[config.mk]
export PLATFORM = ihp-sg13g2
export DESIGN_NAME = cam_pixel_packer
export DESIGN_NICKNAME = d
export VERILOG_FILES = /design/src/rtl/cam_pixel_packer.sv
export SDC_FILE = /design/constraint.sdc
export NUM_CORES = 1
export LEC_CHECK = 0
export BUFFER_PORTS_ARGS = -buffer_cell sg13g2_buf_2
export CAP_MARGIN = 10
export CORE_MARGIN = 20
export CORE_UTILIZATION = 65
export CTS_CLUSTER_SIZE = 8
export DETAILED_ROUTE_END_ITERATION = 8
export GPL_TIMING_DRIVEN = 1
export PLACE_DENSITY = 0.88
export SLEW_MARGIN = 25
export SYNTH_ARGS = -nofsm -noshare
export SYNTH_HDL_FRONTEND = slang
export SYNTH_SLANG_ARGS = --single-unit
[constraint.sdc]
create_clock -name clk -period 2.7 [get_ports clk]
set_input_delay 0.405 -clock clk [delete_from_list [all_inputs] [get_ports clk]]
set_output_delay 0.405 -clock clk [all_outputs]
set_load 0.03 [all_outputs]
[src/rtl/cam_pixel_packer.sv]
`timescale 1ns/1ps
`default_nettype none
// ============================================================================
// Module      : cam_pixel_packer
// Description : Samples an 8-bit camera bus in the clk domain, packs byte
//               pairs into 16-bit pixels tagged with an SRAM word address,
//               applies line/pixel decimation and buffers pixels in a FIFO
//               offered on a valid/ready interface.
// Revision    : 1.0 - initial release
// ============================================================================
module cam_pixel_packer #(
    parameter int          FIFO_DEPTH = 4,
    parameter int          LINE_SKIP  = 0,
    parameter int          PIX_SKIP   = 0,
    // Word address loaded at each frame start
    parameter logic [15:0] ADDR_INIT  = 16'h0000
) (
    input  logic        clk,
    input  logic        res,
    input  logic        pclk,
    input  logic        VSYNC,
    input  logic        HREF,
    input  logic [7:0]  cam_data,
    input  logic        enable,
    output logic        pix_valid,
    input  logic        pix_ready,
    output logic [15:0] pix_data,
    output logic [15:0] pix_addr,
    output logic        frame_done,
    output logic        overflow
);

    localparam int          AW          = $clog2(FIFO_DEPTH);
    localparam logic [AW:0] DEPTH_C     = (AW + 1)'(FIFO_DEPTH);
    localparam logic [15:0] LINE_RELOAD = 16'(LINE_SKIP);
    localparam logic [15:0] PIX_RELOAD  = 16'(PIX_SKIP);

    localparam logic [2:0] S_IDLE       = 3'd0;
    localparam logic [2:0] S_WAIT_FRAME = 3'd1;
    localparam logic [2:0] S_WAIT_LINE  = 3'd2;
    localparam logic [2:0] S_BYTE_HI    = 3'd3;
    localparam logic [2:0] S_BYTE_LO    = 3'd4;

    // ------------------------------------------------------------------
    // Camera bus synchronizers plus one history stage for edge detection
    // ------------------------------------------------------------------
    logic       pclk_s1_q, pclk_s2_q, pclk_prev_q;
    logic       vsync_s1_q, vsync_s2_q, vsync_prev_q;
    logic       href_s1_q, href_s2_q, href_prev_q;
    logic [7:0] data_s1_q, data_s2_q;

    // Two-flop synchronize every camera signal, keep previous value for edges
    always_ff @(posedge clk or negedge res) begin
        if (!res) begin
            pclk_s1_q    <= 1'b0;
            pclk_s2_q    <= 1'b0;
            pclk_prev_q  <= 1'b0;
            vsync_s1_q   <= 1'b0;
            vsync_s2_q   <= 1'b0;
            vsync_prev_q <= 1'b0;
            href_s1_q    <= 1'b0;
            href_s2_q    <= 1'b0;
            href_prev_q  <= 1'b0;
            data_s1_q    <= 8'h00;
            data_s2_q    <= 8'h00;
        end else begin
            pclk_s1_q    <= pclk;
            pclk_s2_q    <= pclk_s1_q;
            pclk_prev_q  <= pclk_s2_q;
            vsync_s1_q   <= VSYNC;
            vsync_s2_q   <= vsync_s1_q;
            vsync_prev_q <= vsync_s2_q;
            href_s1_q    <= HREF;
            href_s2_q    <= href_s1_q;
            href_prev_q  <= href_s2_q;
            data_s1_q    <= cam_data;
            data_s2_q    <= data_s1_q;
        end
    end

    logic pclk_rise, vsync_rise, vsync_fall, href_rise, href_fall;
    assign pclk_rise  =  pclk_s2_q  & ~pclk_prev_q;
    assign vsync_rise =  vsync_s2_q & ~vsync_prev_q;
    assign vsync_fall = ~vsync_s2_q &  vsync_prev_q;
    assign href_rise  =  href_s2_q  & ~href_prev_q;
    assign href_fall  = ~href_s2_q  &  href_prev_q;

    // ------------------------------------------------------------------
    // FIFO pointers / status
    // ------------------------------------------------------------------
    logic [31:0] mem_q [FIFO_DEPTH];
    logic [AW:0] wr_ptr_q, rd_ptr_q;
    logic [AW:0] fifo_count;
    logic        fifo_full, fifo_pop, can_push;
    logic [31:0] head_word;

    assign fifo_count = wr_ptr_q - rd_ptr_q;
    assign fifo_full  = (fifo_count == DEPTH_C);
    assign pix_valid  = (wr_ptr_q != rd_ptr_q);
    assign fifo_pop   = pix_valid & pix_ready;
    // A full FIFO still accepts a push when the head leaves in the same cycle
    assign can_push   = ~fifo_full | fifo_pop;
    assign head_word  = mem_q[rd_ptr_q[AW-1:0]];
    // Gate the head so outputs read zero while the FIFO is empty
    assign pix_data   = pix_valid ? head_word[31:16] : 16'h0000;
    assign pix_addr   = pix_valid ? head_word[15:0]  : 16'h0000;

    // ------------------------------------------------------------------
    // Capture FSM
    // ------------------------------------------------------------------
    logic [2:0]  state_q, state_d;
    logic [15:0] addr_q, addr_d;
    logic [15:0] line_cnt_q, line_cnt_d;
    logic [15:0] pix_cnt_q, pix_cnt_d;
    logic [7:0]  hi_q, hi_d;
    logic        overflow_q, overflow_d;
    logic        frame_done_q, frame_done_d;
    logic        push;
    logic [31:0] push_word;

    // Next-state logic: frame/line tracking, byte assembly and decimation
    always_comb begin
        state_d      = state_q;
        addr_d       = addr_q;
        line_cnt_d   = line_cnt_q;
        pix_cnt_d    = pix_cnt_q;
        hi_d         = hi_q;
        overflow_d   = overflow_q;
        frame_done_d = 1'b0;
        push         = 1'b0;
        push_word    = {hi_q, data_s2_q, addr_q};
        case (state_q)
            S_IDLE: begin
                if (enable) state_d = S_WAIT_FRAME;
            end
            S_WAIT_FRAME: begin
                if (vsync_fall) begin
                    state_d    = S_WAIT_LINE;
                    addr_d     = ADDR_INIT;
                    line_cnt_d = 16'h0000;
                    pix_cnt_d  = 16'h0000;
                    overflow_d = 1'b0;
                end
            end
            S_WAIT_LINE, S_BYTE_HI, S_BYTE_LO: begin
                if (vsync_rise) begin
                    // End of frame wins over any line activity
                    frame_done_d = 1'b1;
                    state_d      = enable ? S_WAIT_FRAME : S_IDLE;
                end else begin
                    case (state_q)
                        S_WAIT_LINE: begin
                            if (href_rise) begin
                                if (line_cnt_q == 16'h0000) begin
                                    state_d    = S_BYTE_HI;
                                    line_cnt_d = LINE_RELOAD;
                                    pix_cnt_d  = 16'h0000;
                                end else begin
                                    line_cnt_d = line_cnt_q - 16'd1;
                                end
                            end
                        end
                        S_BYTE_HI: begin
                            if (href_fall) begin
                                state_d = S_WAIT_LINE;
                            end else if (pclk_rise && href_s2_q) begin
                                hi_d    = data_s2_q;
                                state_d = S_BYTE_LO;
                            end
                        end
                        S_BYTE_LO: begin
                            if (href_fall) begin
                                // Half pixel is simply abandoned
                                state_d = S_WAIT_LINE;
                            end else if (pclk_rise && href_s2_q) begin
                                state_d = S_BYTE_HI;
                                if (pix_cnt_q == 16'h0000) begin
                                    pix_cnt_d = PIX_RELOAD;
                                    if (can_push) begin
                                        push   = 1'b1;
                                        addr_d = addr_q + 16'd1;
                                    end else begin
                                        overflow_d = 1'b1;
                                    end
                                end else begin
                                    pix_cnt_d = pix_cnt_q - 16'd1;
                                end
                            end
                        end
                        default: ;
                    endcase
                end
            end
            default: state_d = S_IDLE;
        endcase
    end

    // FSM and datapath registers
    always_ff @(posedge clk or negedge res) begin
        if (!res) begin
            state_q      <= S_IDLE;
            addr_q       <= 16'h0000;
            line_cnt_q   <= 16'h0000;
            pix_cnt_q    <= 16'h0000;
            hi_q         <= 8'h00;
            overflow_q   <= 1'b0;
            frame_done_q <= 1'b0;
        end else begin
            state_q      <= state_d;
            addr_q       <= addr_d;
            line_cnt_q   <= line_cnt_d;
            pix_cnt_q    <= pix_cnt_d;
            hi_q         <= hi_d;
            overflow_q   <= overflow_d;
            frame_done_q <= frame_done_d;
        end
    end

    assign frame_done = frame_done_q;
    assign overflow   = overflow_q;

    // FIFO pointer update
    always_ff @(posedge clk or negedge res) begin
        if (!res) begin
            wr_ptr_q <= '0;
            rd_ptr_q <= '0;
        end else begin
            if (push)     wr_ptr_q <= wr_ptr_q + 1'b1;
            if (fifo_pop) rd_ptr_q <= rd_ptr_q + 1'b1;
        end
    end

    // FIFO storage; contents are qualified by the pointers so no reset needed
    always_ff @(posedge clk) begin
        if (push) mem_q[wr_ptr_q[AW-1:0]] <= push_word;
    end

endmodule
`default_nettype wire

Yosys cells after proc, flatten, opt, wreduce, memory -nomap -nowiden
Memories as Yosys holds them, arrays and structs flattened.
Cells that the tools add are included.
{"block": "classes", "add_sub_neg": 6, "eq_ne": 27, "mux": 54, "bitwise_logic": 15, "reduce_logical": 12}
{"operator": "16-bit two-way mux", "n": 19}
{"operator": "16-bit case mux with 2 select lines", "n": 4}
{"operator": "16-bit logical NOT", "n": 2}
{"operator": "16-bit by 1-bit subtractor with 16-bit output, second input constant", "n": 2}
{"operator": "3-bit two-way mux", "n": 9}
{"operator": "8-bit AND reduction", "n": 3}
{"operator": "2-bit inequality test, second input constant", "n": 11}
{"operator": "1-bit two-way mux", "n": 19}
{"operator": "3-bit case mux with 3 select lines", "n": 2}
{"operator": "16-bit by 1-bit adder with 16-bit output, second input constant", "n": 1}
{"operator": "3-bit inequality test, second input constant", "n": 5}
{"operator": "5-bit inequality test, second input constant", "n": 3}
{"operator": "5-bit AND reduction", "n": 2}
{"operator": "4-bit inequality test, second input constant", "n": 2}
{"operator": "1-bit inverter", "n": 8}
{"operator": "7-bit AND reduction", "n": 1}
{"operator": "3-bit by 1-bit adder with 3-bit output, second input constant", "n": 2}
{"operator": "1-bit bitwise AND", "n": 6}
{"operator": "3-bit by 2-bit == test with 1-bit output, second input constant", "n": 2}
{"operator": "3-bit == test, second input constant", "n": 2}
{"operator": "3-bit by 1-bit == test with 1-bit output, second input constant", "n": 1}
{"operator": "3-bit logical NOT", "n": 1}
{"operator": "3-bit inequality test", "n": 1}
{"operator": "3-bit OR reduction", "n": 1}
{"operator": "5 further kinds", "n": 5}
{"block": "totals", "reg_bits": 92, "ram_bits": 128, "in_bits": 15, "out_inout_bits": 35, "n_memories": 1}
{"memory": "mem_q", "depth": 4, "width": 32, "rd": 1, "rd_clocked_by_memory_dff": 0, "wr": 1, "line": "91", "rtl": "logic [31:0] mem_q [FIFO_DEPTH];"}

Depth between registers and ports, before layout
Gate-level depths: netlist (run 1).
{"block": "logic_depth", "ltp_word": 13, "ltp_mapped": 10, "depth_no_buf": 5}

Worst setup path before layout (run 1)
No wires, ideal clock.
{"block": "synth_path", "path_type": "register -> register", "start": "register state_q[0]", "end": "memory mem_q[0][8]", "arrival_time_ns": 1.494, "setup_slack_ns": 1.084, "stages_incl_launch_ff": 11, "period_less_slack_ns": 1.616, "cell_sequence": "dfrbpq_1 > buf_4 > nand2b_1 > buf_2 > or4_1 > buf_2 > or4_1 > buf_4 > nor3_2 > buf_8 > mux2_1"}
{"block": "synth_via", "elab_chain_len": 6, "word_cells_on_any_way": 9, "classes_between": "3 x eq/ne; 5 x mux; 1 x reduce/logical"}
{"item": "from (decl)", "line": "111", "rtl": "logic [2:0] state_q, state_d;"}
{"item": "from (signal assigned)", "line": "209", "rtl": "state_q <= state_d;"}
{"item": "3-bit == test", "line": "132, 151"}
{"item": "1-bit two-way mux", "line": "151", "rtl": "case (state_q)"}
{"item": "1-bit two-way mux", "line": "146", "rtl": "if (vsync_rise) begin"}
{"item": "1-bit two-way mux (*)", "line": "132", "rtl": "case (state_q)"}
{"item": "1-bit two-way mux (*)", "line": "235", "rtl": "if (push) mem_q[wr_ptr_q[AW-1:0]] <= push_word;"}
{"item": "1-bit two-way mux (implied by the code) (*)", "line": "235"}
{"item": "to (decl)", "line": "91"}
Every way passes the cells marked *; elsewhere a longest branch is shown, timed or not.

Worst setup path in the final report (run 1)
{"block": "layout_path", "start": "register rd_ptr_q[0]", "end": "output pix_data[5]"}
{"block": "layout_via", "elab_chain_len": 2, "word_cells_on_any_way": 3, "classes_between": "1 x eq/ne; 1 x mux; 1 x memory"}
{"item": "from (decl)", "line": "92", "rtl": "logic [AW:0] wr_ptr_q, rd_ptr_q;"}
{"item": "from (signal assigned)", "line": "229", "rtl": "if (fifo_pop) rd_ptr_q <= rd_ptr_q + 1'b1;"}
{"item": "memory read 4 x 32 bit or 3-bit inequality test (tied branches)"}
{"item": "16-bit two-way mux (*)", "line": "105", "rtl": "assign pix_data = pix_valid ? head_word[31:16] : 16'h0000;"}
{"item": "to (decl)", "line": "27", "rtl": "output logic [15:0] pix_data,"}
Marked as above.

==> out/metrics.csv, run 1 <==
metric,value,unit
outcome,"complete, no violations",
I/O pins,50,
crit-path leading delay family,buffers and inverters,
Final Setup Violations,0,
area delta synth->final,13.5,%
full die area,0.0441,mm²
Max IR drop VDD,4.88,mV
Yosys reg bits,220,
Vias,6800,
First-pass DRT Iterations,4,
post-route ant nets,0,
H-tree depth,2,
WS Path Type,flop to output port,
Tmin final,2.26,ns
CTS Buf Count,33,
Internal,7370,µW
total gr overflow,0,
input/output buffers,49,
starting density of the core,66.6,%
"Avg Cell Area, Syn",22.4,µm²
Lkg Pwr,0.595,µW
Die Y,210,µm
Root Driver,buf_8,
Arrival @ worst endpoint,1.86,ns
row count,44,
Max transition margin,79.5,%
Comb pwr share,17.7,%
Sw Pwr,1940,µW
Final Cycle Share,83.8,%
vias per inst,6.48,
Worst Path Max Fanout,8,
DRT iter0 DRCs,340,
Critical Path End Type,output port,
Crit path largest cell delay,0.42,ns
max cap viols,0,
first-pass GRT wire length,48900,µm
# resized after CTS,0,
RSZ-0062 raised after global routing,false,
fill cell count,1010,
largest net degree at the start of global routing,9,
Setup Buffers After CTS,0,
Clock Power Share,27.1,%
slowest CP cell,buf_1,
CTS Hold Bufs,0,
die width,210,µm
CP Cell Sequence,buf_1 -> buf_1 -> mux4_1 -> and2_1 -> buf_2,
Final HPWL DP,21800,µm
Hold Crit Class,input pin to flop,
GR Util All Layers,9.25,%
Setup TNS,0,ns
Critical path buffers and inverters,3,
Metal2 wire length,17300,µm
Yosys warnings,1,
Slew Limit Fails,0,
Util after Layout,75.6,%
"area leader, netlist",dfrbpq_1,
vias in the first global route,7174,
Slew @ Worst Pin,0.513,ns
"Data required, critical path",2.30,ns
DR WL Metal4,682,µm
WHS,0.188,ns
CP most frequent cell,buf_1,
Routed WL,30600,µm
final hold violations,0,
initial antenna violation count,0,
max-fanout violation count,0,
# clock sinks,220,
pwr dens,437,mW/mm²
ant diodes,0,
n_taps,0,
sequential fraction of the synthesis area,57.4,%
Placer Congestion,0.502,
sw frac,20.9,%
TritonCTS clock tree,built,
CTS max path bufs,3,
fmax,0.442,GHz
synth top area cells,"dfrbpq_1 (57%), mux2_1 (13%), mux4_1 (6.5%), o21ai_1 (2.1%), buf_1 (1.9%)",
cell count after synthesis,840,
Wirelength per Cell,29.2,µm
# nets final,1066,
worst clock skew,0.0111,ns
Syn Std Cell Area,0.0188,mm²
number of remaining DRC errors,0,
DR WL Metal3,12600,µm
share of the synthesized area in the top cell type,57.4,%
clk slew on worst S/H paths,0.03,ns
"Clk Latency, worst-skew pair",0.30,ns
startpoint types,flop,
Flop pwr share,55.2,%
core footprint,0.0282,mm²
count of cell types in the netlist,34,
share of layout cells above drive strength 1,9.24,%
## power groups by stage
stage	clock (µW)	combinational [µW]	sequential, µW
5_1_grt	2660	1770	5170
3_3_place_gp	0	1580	5150
3_5_place_dp	0	1620	5170
4_1_cts	2540	1640	5130
2_1_floorplan	0	1430	5010
6_report	2530	1650	5140
## cell usage in the layout (no fill, tap or decap), types with 2 or more instances in the layout
cell type	instances
a21o_1	2
a21oi_1	35
a221oi_1	5
a22oi_1	22
and2_1	35
and3_1	5
and4_1	5
buf_1	66
buf_16	28
buf_2	57
buf_8	5
dfrbpq_1	220
inv_1	43
mux2_1	139
mux4_1	32
nand2_1	27
nand2b_1	10
nand3_1	27
nand3b_1	4
nand4_1	20
nor2_1	33
nor2b_1	8
nor3_1	9
nor3_2	2
nor4_1	10
nor4_2	3
o21ai_1	43
or2_1	8
or3_1	2
or4_1	7
tiehi	128
xnor2_1	6
xor2_1	2
## metal layers
metal / vias up / track usage (%) / share of wire [%]
Metal2: 3134 / 24.5 / 56
Metal5: - / 0 / 0.18
Metal1: 3497 / - / -
Metal4: 5 / 0.0200 / 2.2
Metal3: 164 / 13.7 / 41
## cell families after synthesis
group           share of synthesized area (%)
flops                                    57.4
buf+inv                                  5.45
xor+xnor                                0.618
compound gates                           5.64
other cells                            0.0386
simple gates                             10.9
mux                                      19.9
## through the flow
step | instances | total power [µW] | cell area, µm² | worst slack, ns
floorplan | 967 | 6440 | 19700 | 1.08
global placement | 1016 | 6730 | 19900 | 0.647
detailed placement | 1016 | 6790 | 19900 | 0.514
CTS | 1050 | 9310 | 21300 | 0.416
global route | 1050 | 9600 | 21300 | 0.328
finish | 1050 | 9310 | 21300 | 0.437
## path summary, 6_finish.rpt
path	startpoint	endpoint	slack, ns	depth (start not counted)
setup / recovery	rd_ptr_q[0]	pix_data[5]	0.44	5
hold / removal	HREF	href_s1_q	0.19	1
setup reg to reg	pix_cnt_q[8]	mem_q[3][20]	0.52	6
hold reg to reg	data_s1_q[6]	data_s2_q[6]	0.19	0
max in group asynchronous	res	line_cnt_q[9]	1.65	4
min in group asynchronous	res	data_s1_q[2]	0.35	1
## synth_stat cells, drive strengths merged
cell,count
nor2b,8
xor2,2
and4,5
or4,7
or3,2
buf,74
inv,43
mux2,139
and3,5
tiehi,1
xnor2,6
or2,8
a221oi,5
o21ai,43
nand4,20
and2,35
a21o,2
a22oi,22
nor4,13
nand3,27
mux4,32
nand2,27
nor2,33
nand3b,4
nor3,11
dfrbpq,220
a21oi,36
nand2b,10
## flip-flops by register name, indices dropped and copies added (netlist names)
register / count
addr_q: 16
data_s1_q: 8
data_s2_q: 8
frame_done: 1
hi_q: 8
href_prev_q: 1
href_s1_q: 1
href_s2_q: 1
line_cnt_q: 16
mem_q: 128
overflow: 1
pclk_prev_q: 1
pclk_s1_q: 1
pclk_s2_q: 1
pix_cnt_q: 16
rd_ptr_q: 3
state_q: 3
vsync_prev_q: 1
vsync_s1_q: 1
vsync_s2_q: 1
wr_ptr_q: 3
## layout make-up
cell class / instances / area (µm²) / share of cell area [%]
sequential: 220 / 10800 / 50.6
timing repair buffer: 123 / 996 / 4.68
clock buffer: 33 / 1390 / 6.51
tie: 128 / 929 / 4.36
clock inverter: 1 / 10.9 / 0.0511
multi-input combinational: 502 / 6970 / 32.7
inverter: 43 / 234 / 1.10
## worst reg2reg max path, stage by stage (launching register included)
cell,delay [ns]
dfrbpq_1,0.20
nor4_1,0.20
nand4_1,0.32
nor4_2,0.34
nand3_1,0.53
buf_2,0.27
mux2_1,0.18
Power figures use the tool's default switching activity.
==> inputs of run 2 (changes only) <==
--- a/config.mk
+++ b/config.mk
@@ -8,11 +8,11 @@
 export BUFFER_PORTS_ARGS = -buffer_cell sg13g2_buf_2
 export CAP_MARGIN = 10
 export CORE_MARGIN = 20
-export CORE_UTILIZATION = 65
+export CORE_UTILIZATION = 54
 export CTS_CLUSTER_SIZE = 8
 export DETAILED_ROUTE_END_ITERATION = 8
 export GPL_TIMING_DRIVEN = 1
-export PLACE_DENSITY = 0.88
+export PLACE_DENSITY = 0.77
 export SLEW_MARGIN = 25
 export SYNTH_ARGS = -nofsm -noshare
 export SYNTH_HDL_FRONTEND = slang
==> constraint.sdc (replaced) <==
create_clock -name clk -period 1.9 [get_ports clk]
set_input_delay 0.285 -clock clk [delete_from_list [all_inputs] [get_ports clk]]
set_output_delay 0.285 -clock clk [all_outputs]
set_load 0.03 [all_outputs]
==> out/metrics.csv, run 2 (synthesized netlist as in run 1, its figures left out) <==
metric,value,unit
outcome,"complete, no violations",
# nets final,1082,
RSZ-0062 raised after global routing,false,
I/O pins,50,
number of remaining DRC errors,0,
full die area,0.0513,mm²
Arrival @ worst endpoint,1.95,ns
WS Path Type,flop to flop,
Crit path largest cell delay,0.27,ns
Final Setup Violations,0,
fmax,0.563,GHz
Routed WL,29300,µm
Largest register FFs,128,
Critical Path End Type,flop,
final hold violations,0,
CP Cell Sequence,nand3b_1 -> or4_1 -> or4_1 -> nor3_2 -> buf_8 -> buf_2 -> mux2_1,
max cap viols,0,
DR WL Metal3,13000,µm
core footprint,0.0338,mm²
vias in the first global route,7051,
Max IR drop VDD,8.15,mV
initial antenna violation count,0,
fill cell count,1544,
First-pass DRT Iterations,4,
Tmin final,1.78,ns
Final HPWL DP,21600,µm
"commonest non-fill, non-tap cell in the layout",dfrbpq_1,
ant diodes,0,
Hold Crit Class,input pin to flop,
Worst Path Max Fanout,6,
max-fanout violation count,0,
largest net degree at the start of global routing,9,
worst slack at placement,0.113,ns
row count,48,
Wirelength per Cell,27.5,µm
"Cell Area, Placed",0.0201,mm²
Final Cycle Share,93.5,%
share of layout cells above drive strength 1,11.3,%
Slew Limit Fails,0,
startpoint types,flop,
Slew @ Worst Pin,0.447,ns
die width,226,µm
Vias,6578,
worst clock skew,0.0112,ns
n_taps,0,
slowest CP cell,or4_1,
final worst slack,0.123,ns
DRT iter0 DRCs,272,
input/output buffers,49,
CTS max path bufs,3,
Critical path buffers and inverters,2,
CTS Buf Count,33,
Metal2 wire length,15800,µm
total gr overflow,0,
area delta synth->final,14.6,%
H-tree depth,2,
"commonest non-fill, non-tap cells in the layout","dfrbpq_1 (220), mux2_1 (139), tiehi (128)",
vias per inst,6.17,
fin area,0.0215,mm²
Placer Congestion,0.479,
Die Y,226,µm
"Clk Latency, worst-skew pair",0.31,ns
starting density of the core,55.6,%
post-route ant nets,0,
CP most frequent cell,or4_1,
Lkg Pwr,0.916,µW
# clock sinks,220,
"Data required, critical path",2.08,ns
first-pass GRT wire length,46700,µm
crit-path leading delay family,simple AND/OR/NAND/NOR gates,
pwr dens,614,mW/mm²
Root Driver,buf_8,
clk slew on worst S/H paths,0.03,ns
Setup TNS,0,ns
Max transition margin,82.2,%
DR WL Metal4,498,µm
TritonCTS clock tree,built,
GR Util All Layers,7.58,%
-- run 2: cell type report --
cell class / count / area [µm²] / area share, %
clock buffer: 33 / 1390 / 6.45
sequential: 220 / 10800 / 50.1
timing repair buffer: 139 / 1210 / 5.64
inverter: 43 / 234 / 1.09
multi-input combinational: 502 / 6970 / 32.4
clock inverter: 1 / 10.9 / 0.0506
tie: 128 / 929 / 4.32
-- run 2: worst reg2reg max path: stages (launching register included) --
cell      delay, ns
dfrbpq_1       0.23
nand3b_1       0.19
or4_1          0.27
or4_1          0.26
nor3_2         0.25
buf_8          0.17
buf_2          0.11
mux2_1         0.17
-- run 2: metrics by stage --
| stage | util, % | hold slack (ns) | cells | total power, µW |
|---|---|---|---|---|
| floorplan | - | 0.184 | 967 | 9150 |
| global placement | 59.5 | 0.184 | 1032 | 9600 |
| detailed placement | 59.5 | 0.184 | 1032 | 9650 |
| CTS | 63.7 | 0.0501 | 1066 | 13200 |
| global route | 63.7 | 0.0350 | 1066 | 13700 |
| finish | 63.7 | 0.0686 | 1066 | 13200 |
-- run 2: where the power goes --
part,internal (µW),total (µW),switching [µW]
Combinational,1240,2340,1100
Sequential,6930,7280,343
Clock,2330,3590,1270
-- run 2: final timing paths --
| path | depth (start not counted) | to | startpoint | slack [ns] |
|---|---|---|---|---|
| worst max-delay path | 7 | mem_q[0][9] | href_s2_q | 0.12 |
| worst min-delay path | 1 | href_s1_q | HREF | 0.07 |
| worst max register to register | 7 | mem_q[0][9] | href_s2_q | 0.12 |
| worst min register to register | 0 | data_s2_q[3] | data_s1_q[3] | 0.19 |
| max in group asynchronous | 3 | hi_q[6] | res | 1.08 |
| min in group asynchronous | 1 | href_prev_q | res | 0.27 |
-- run 2: timing repair --
| action | in CTS | in global routing |
|---|---|---|
| setup buffers | 0 | 0 |
| hold buffers | 0 | 0 |
| resized for setup | 4 | 6 |
| setup endpoints to repair | 14 | 25 |
-- run 2: routing by layer --
metal | vias to the layer above | GRT usage (%) | part of all wire, %
Metal5 | - | 0 | 0
Metal4 | 0 | 0 | 1.7
Metal3 | 114 | 12.3 | 44
Metal2 | 2937 | 18.7 | 54
Metal1 | 3527 | - | -
==> inputs of run 3 (changes only) <==
--- a/config.mk
+++ b/config.mk
@@ -5,14 +5,15 @@
 export SDC_FILE = /design/constraint.sdc
 export NUM_CORES = 1
 export LEC_CHECK = 0
+export ABC_AREA = 1
 export BUFFER_PORTS_ARGS = -buffer_cell sg13g2_buf_2
 export CAP_MARGIN = 10
 export CORE_MARGIN = 20
-export CORE_UTILIZATION = 54
+export CORE_UTILIZATION = 55
 export CTS_CLUSTER_SIZE = 8
 export DETAILED_ROUTE_END_ITERATION = 8
 export GPL_TIMING_DRIVEN = 1
-export PLACE_DENSITY = 0.77
+export PLACE_DENSITY = 0.89
 export SLEW_MARGIN = 25
 export SYNTH_ARGS = -nofsm -noshare
 export SYNTH_HDL_FRONTEND = slang
==> out/metrics.csv, run 3 <==
metric,value,unit
cell count after placement,1456,
# nets final,1567,
XOR/XNOR share of the synthesized area,1.12,%
# clock sinks,220,
input/output buffers,49,
Final HPWL DP,25900,µm
Sw Pwr,4140,µW
RSZ-0062 raised after global routing,true,
Final Power,14500,µW
main combinational cell family by area after synthesis,simple AND/OR/NAND/NOR gates,
count of cell types in the netlist,27,
"Data required, critical path",2.06,ns
Internal,10300,µW
synth cell count leaders,"nand2_1 (313), dfrbpq_1 (220), inv_1 (134)",
Routed WL,46600,µm
final worst slack,-0.338,ns
Simple-Gate Fraction of Synth Area,24.8,%
fill cell count,1258,
ys flop type,dfrbpq_1,
Comb pwr share,27.2,%
Reg area,0.0108,mm²
sequential fraction of the synthesis area,55.6,%
DRT iter0 DRCs,1160,
hold path cells,1,
full die area,0.0519,mm²
Yosys reg bits,220,
Wirelength per Cell,30.0,µm
startpoint types,flop,
GR Util All Layers,9.46,%
TritonCTS clock tree,built,
CP Cell Sequence,nor2_2 -> nand4_1 -> nor3_2 -> nand4_1 -> nor3_2 -> nand3_1 -> nor2_2 -> nand3_1 -> nor2_1 -> buf_2 -> buf_1 -> nand2_1 -> o21ai_1,
share of layout cells above drive strength 1,27.1,%
Slew @ Worst Pin,0.430,ns
Placer Congestion,0.472,
Critical path buffers and inverters,2,
Tmin final,2.24,ns
"commonest non-fill, non-tap cell in the layout",nand2_2,
Yosys warnings,1,
Worst Path Max Fanout,6,
"Clk Latency, worst-skew pair",0.30,ns
Slew Limit Fails,0,
starting density of the core,57.1,%
worst slack at placement,-0.0969,ns
n_taps,0,
FF-to-FF path depth,13,
CTS max path bufs,3,
Final Cycle Share,118,%
Crit path largest cell delay,0.20,ns
"area leader, netlist",dfrbpq_1,
failing checks,setup timing,
H-tree depth,2,
worst r2r src,pix_cnt_q[1],
Syn Std Cell Area,0.0194,mm²
post-route ant nets,0,
Critical Path End Type,flop,
total gr overflow,0,
Flop pwr share,47.3,%
Arrival @ worst endpoint,2.40,ns
Clock Power Share,25.5,%
most common cell in the synthesized netlist,nand2_1,
post-synthesis mux area share,0.749,%
die width,228,µm
final std cells w/o fill,1551,
WS Path Type,flop to flop,
area of the multi-input gates,0.00757,mm²
CTS Buf Count,33,
vias in the first global route,8720,
largest net degree at the start of global routing,9,
Hold Crit Class,input pin to flop,
worst clock skew,0.00653,ns
outcome,finished with violations,
share of the synthesized area in the top cell type,55.6,%
max-fanout violation count,0,
max cap viols,0,
Lkg Pwr,0.825,µW
number of remaining DRC errors,0,
I/O pins,50,
clk slew on worst S/H paths,0.03,ns
core footprint,0.0340,mm²
synth top area cells,"dfrbpq_1 (56%), nand2_1 (12%), nand2_2 (5.1%), o21ai_1 (4.5%), inv_1 (3.8%)",
compound-gate portion of the synthesized area,9.69,%
final hold violations,0,
fmax,0.447,GHz
slowest CP cell,nor2_1,
RR Endpoint,mem_q[3][29],
first-pass GRT wire length,58800,µm
"commonest non-fill, non-tap cells in the layout","nand2_2 (225), dfrbpq_1 (216), nand2_1 (178)",
First-pass DRT Iterations,5,
"Avg Cell Area, Syn",15.9,µm²
Largest register FFs,128,
row count,48,
sw frac,28.6,%
Root Driver,buf_8,
Vias,10200,
ant diodes,0,
Die Y,228,µm
Reg2Reg Setup Slack,-0.34,ns
Max transition margin,82.8,%
Worst Hold Path EP,href_s1_q,
pwr dens,591,mW/mm²
area delta synth->final,26.1,%
vias per inst,6.56,
hold_sp,HREF,
Final Setup Violations,141,
initial antenna violation count,0,
crit-path leading delay family,simple AND/OR/NAND/NOR gates,
Max IR drop VDD,17.0,mV
cell count after synthesis,1223,
==> run 3: power by group through the flow <==
stage / Clock (µW) / Combinational (µW) / Sequential, µW
2_1_floorplan: 0 / 2160 / 6800
3_3_place_gp: 0 / 3200 / 6860
3_5_place_dp: 0 / 3290 / 6870
4_1_cts: 3630 / 3590 / 6820
5_1_grt: 3840 / 4250 / 6860
6_report: 3680 / 3940 / 6840
==> run 3: worst max-delay path by stage <==
stage | startpoint | endpoint | slack, ns | cells after the start
finish | pix_cnt_q[1] | mem_q[3][29] | -0.34 | 13
global route | pix_cnt_q[1] | mem_q[0][10] | -0.42 | 15
floorplan | pix_cnt_q[0] | mem_q[0][14] | 0.0001 | 13
CTS | pix_cnt_q[0] | mem_q[1][7] | -0.01 | 14
detailed placement | pix_cnt_q[1] | mem_q[1][11] | -0.1 | 14
global placement | pix_cnt_q[1] | mem_q[1][12] | -0.004 | 14
==> run 3: layout make-up <==
type | instances | share of cell area (%)
Sequential cell | 220 | 44.1
Multi-Input combinational cell | 789 | 31.0
Timing Repair Buffer | 246 | 12.4
Clock buffer | 33 | 5.68
Tie cell | 128 | 3.80
Inverter | 134 | 3.01
Clock inverter | 1 | 0.0445
==> run 3: timing repair <==
item | 4_1_cts | 5_1_grt
endpoints found under the setup margin | 154 | 193
resized for setup | 22 | 236
hold buffers | 0 | 0
setup buffers | 54 | 27
pin swaps | 7 | 89
hold endpoints to repair | 0 | 0
==> run 3: cells by family (layout without fill, tap and decap cells) <==
kind of cell,after synthesis,after routing
other,1,128
buffers and inverters,213,414
multiplexers,8,8
XOR/XNOR,15,15
flip-flops,220,220
AND/OR/NAND/NOR,579,579
AO/OA/AOI/OAI,187,187
==> run 3: metal layers <==
layer / vias to the layer above / GRT usage, % / routed length, µm
Metal1: 4615 / - / -
Metal3: 773 / 12.8 / 16800
Metal2: 4786 / 26.2 / 24500
Metal5: - / 0 / 13
Metal4: 4 / 0.374 / 5360
==> run 3: stage by stage <==
step	utilization (%)	instance area [µm²]	TNS [ns]	hold WS (ns)
final	72.0	24500	-31.52	0.0691
after global placement	62.3	21100	-0.0224	0.184
after detailed placement	62.3	21100	-5.21	0.184
after floorplan	-	20300	0	0.184
after CTS	67.8	23000	-0.0280	0.0499
after global routing	72.0	24500	-46.25	0.0345
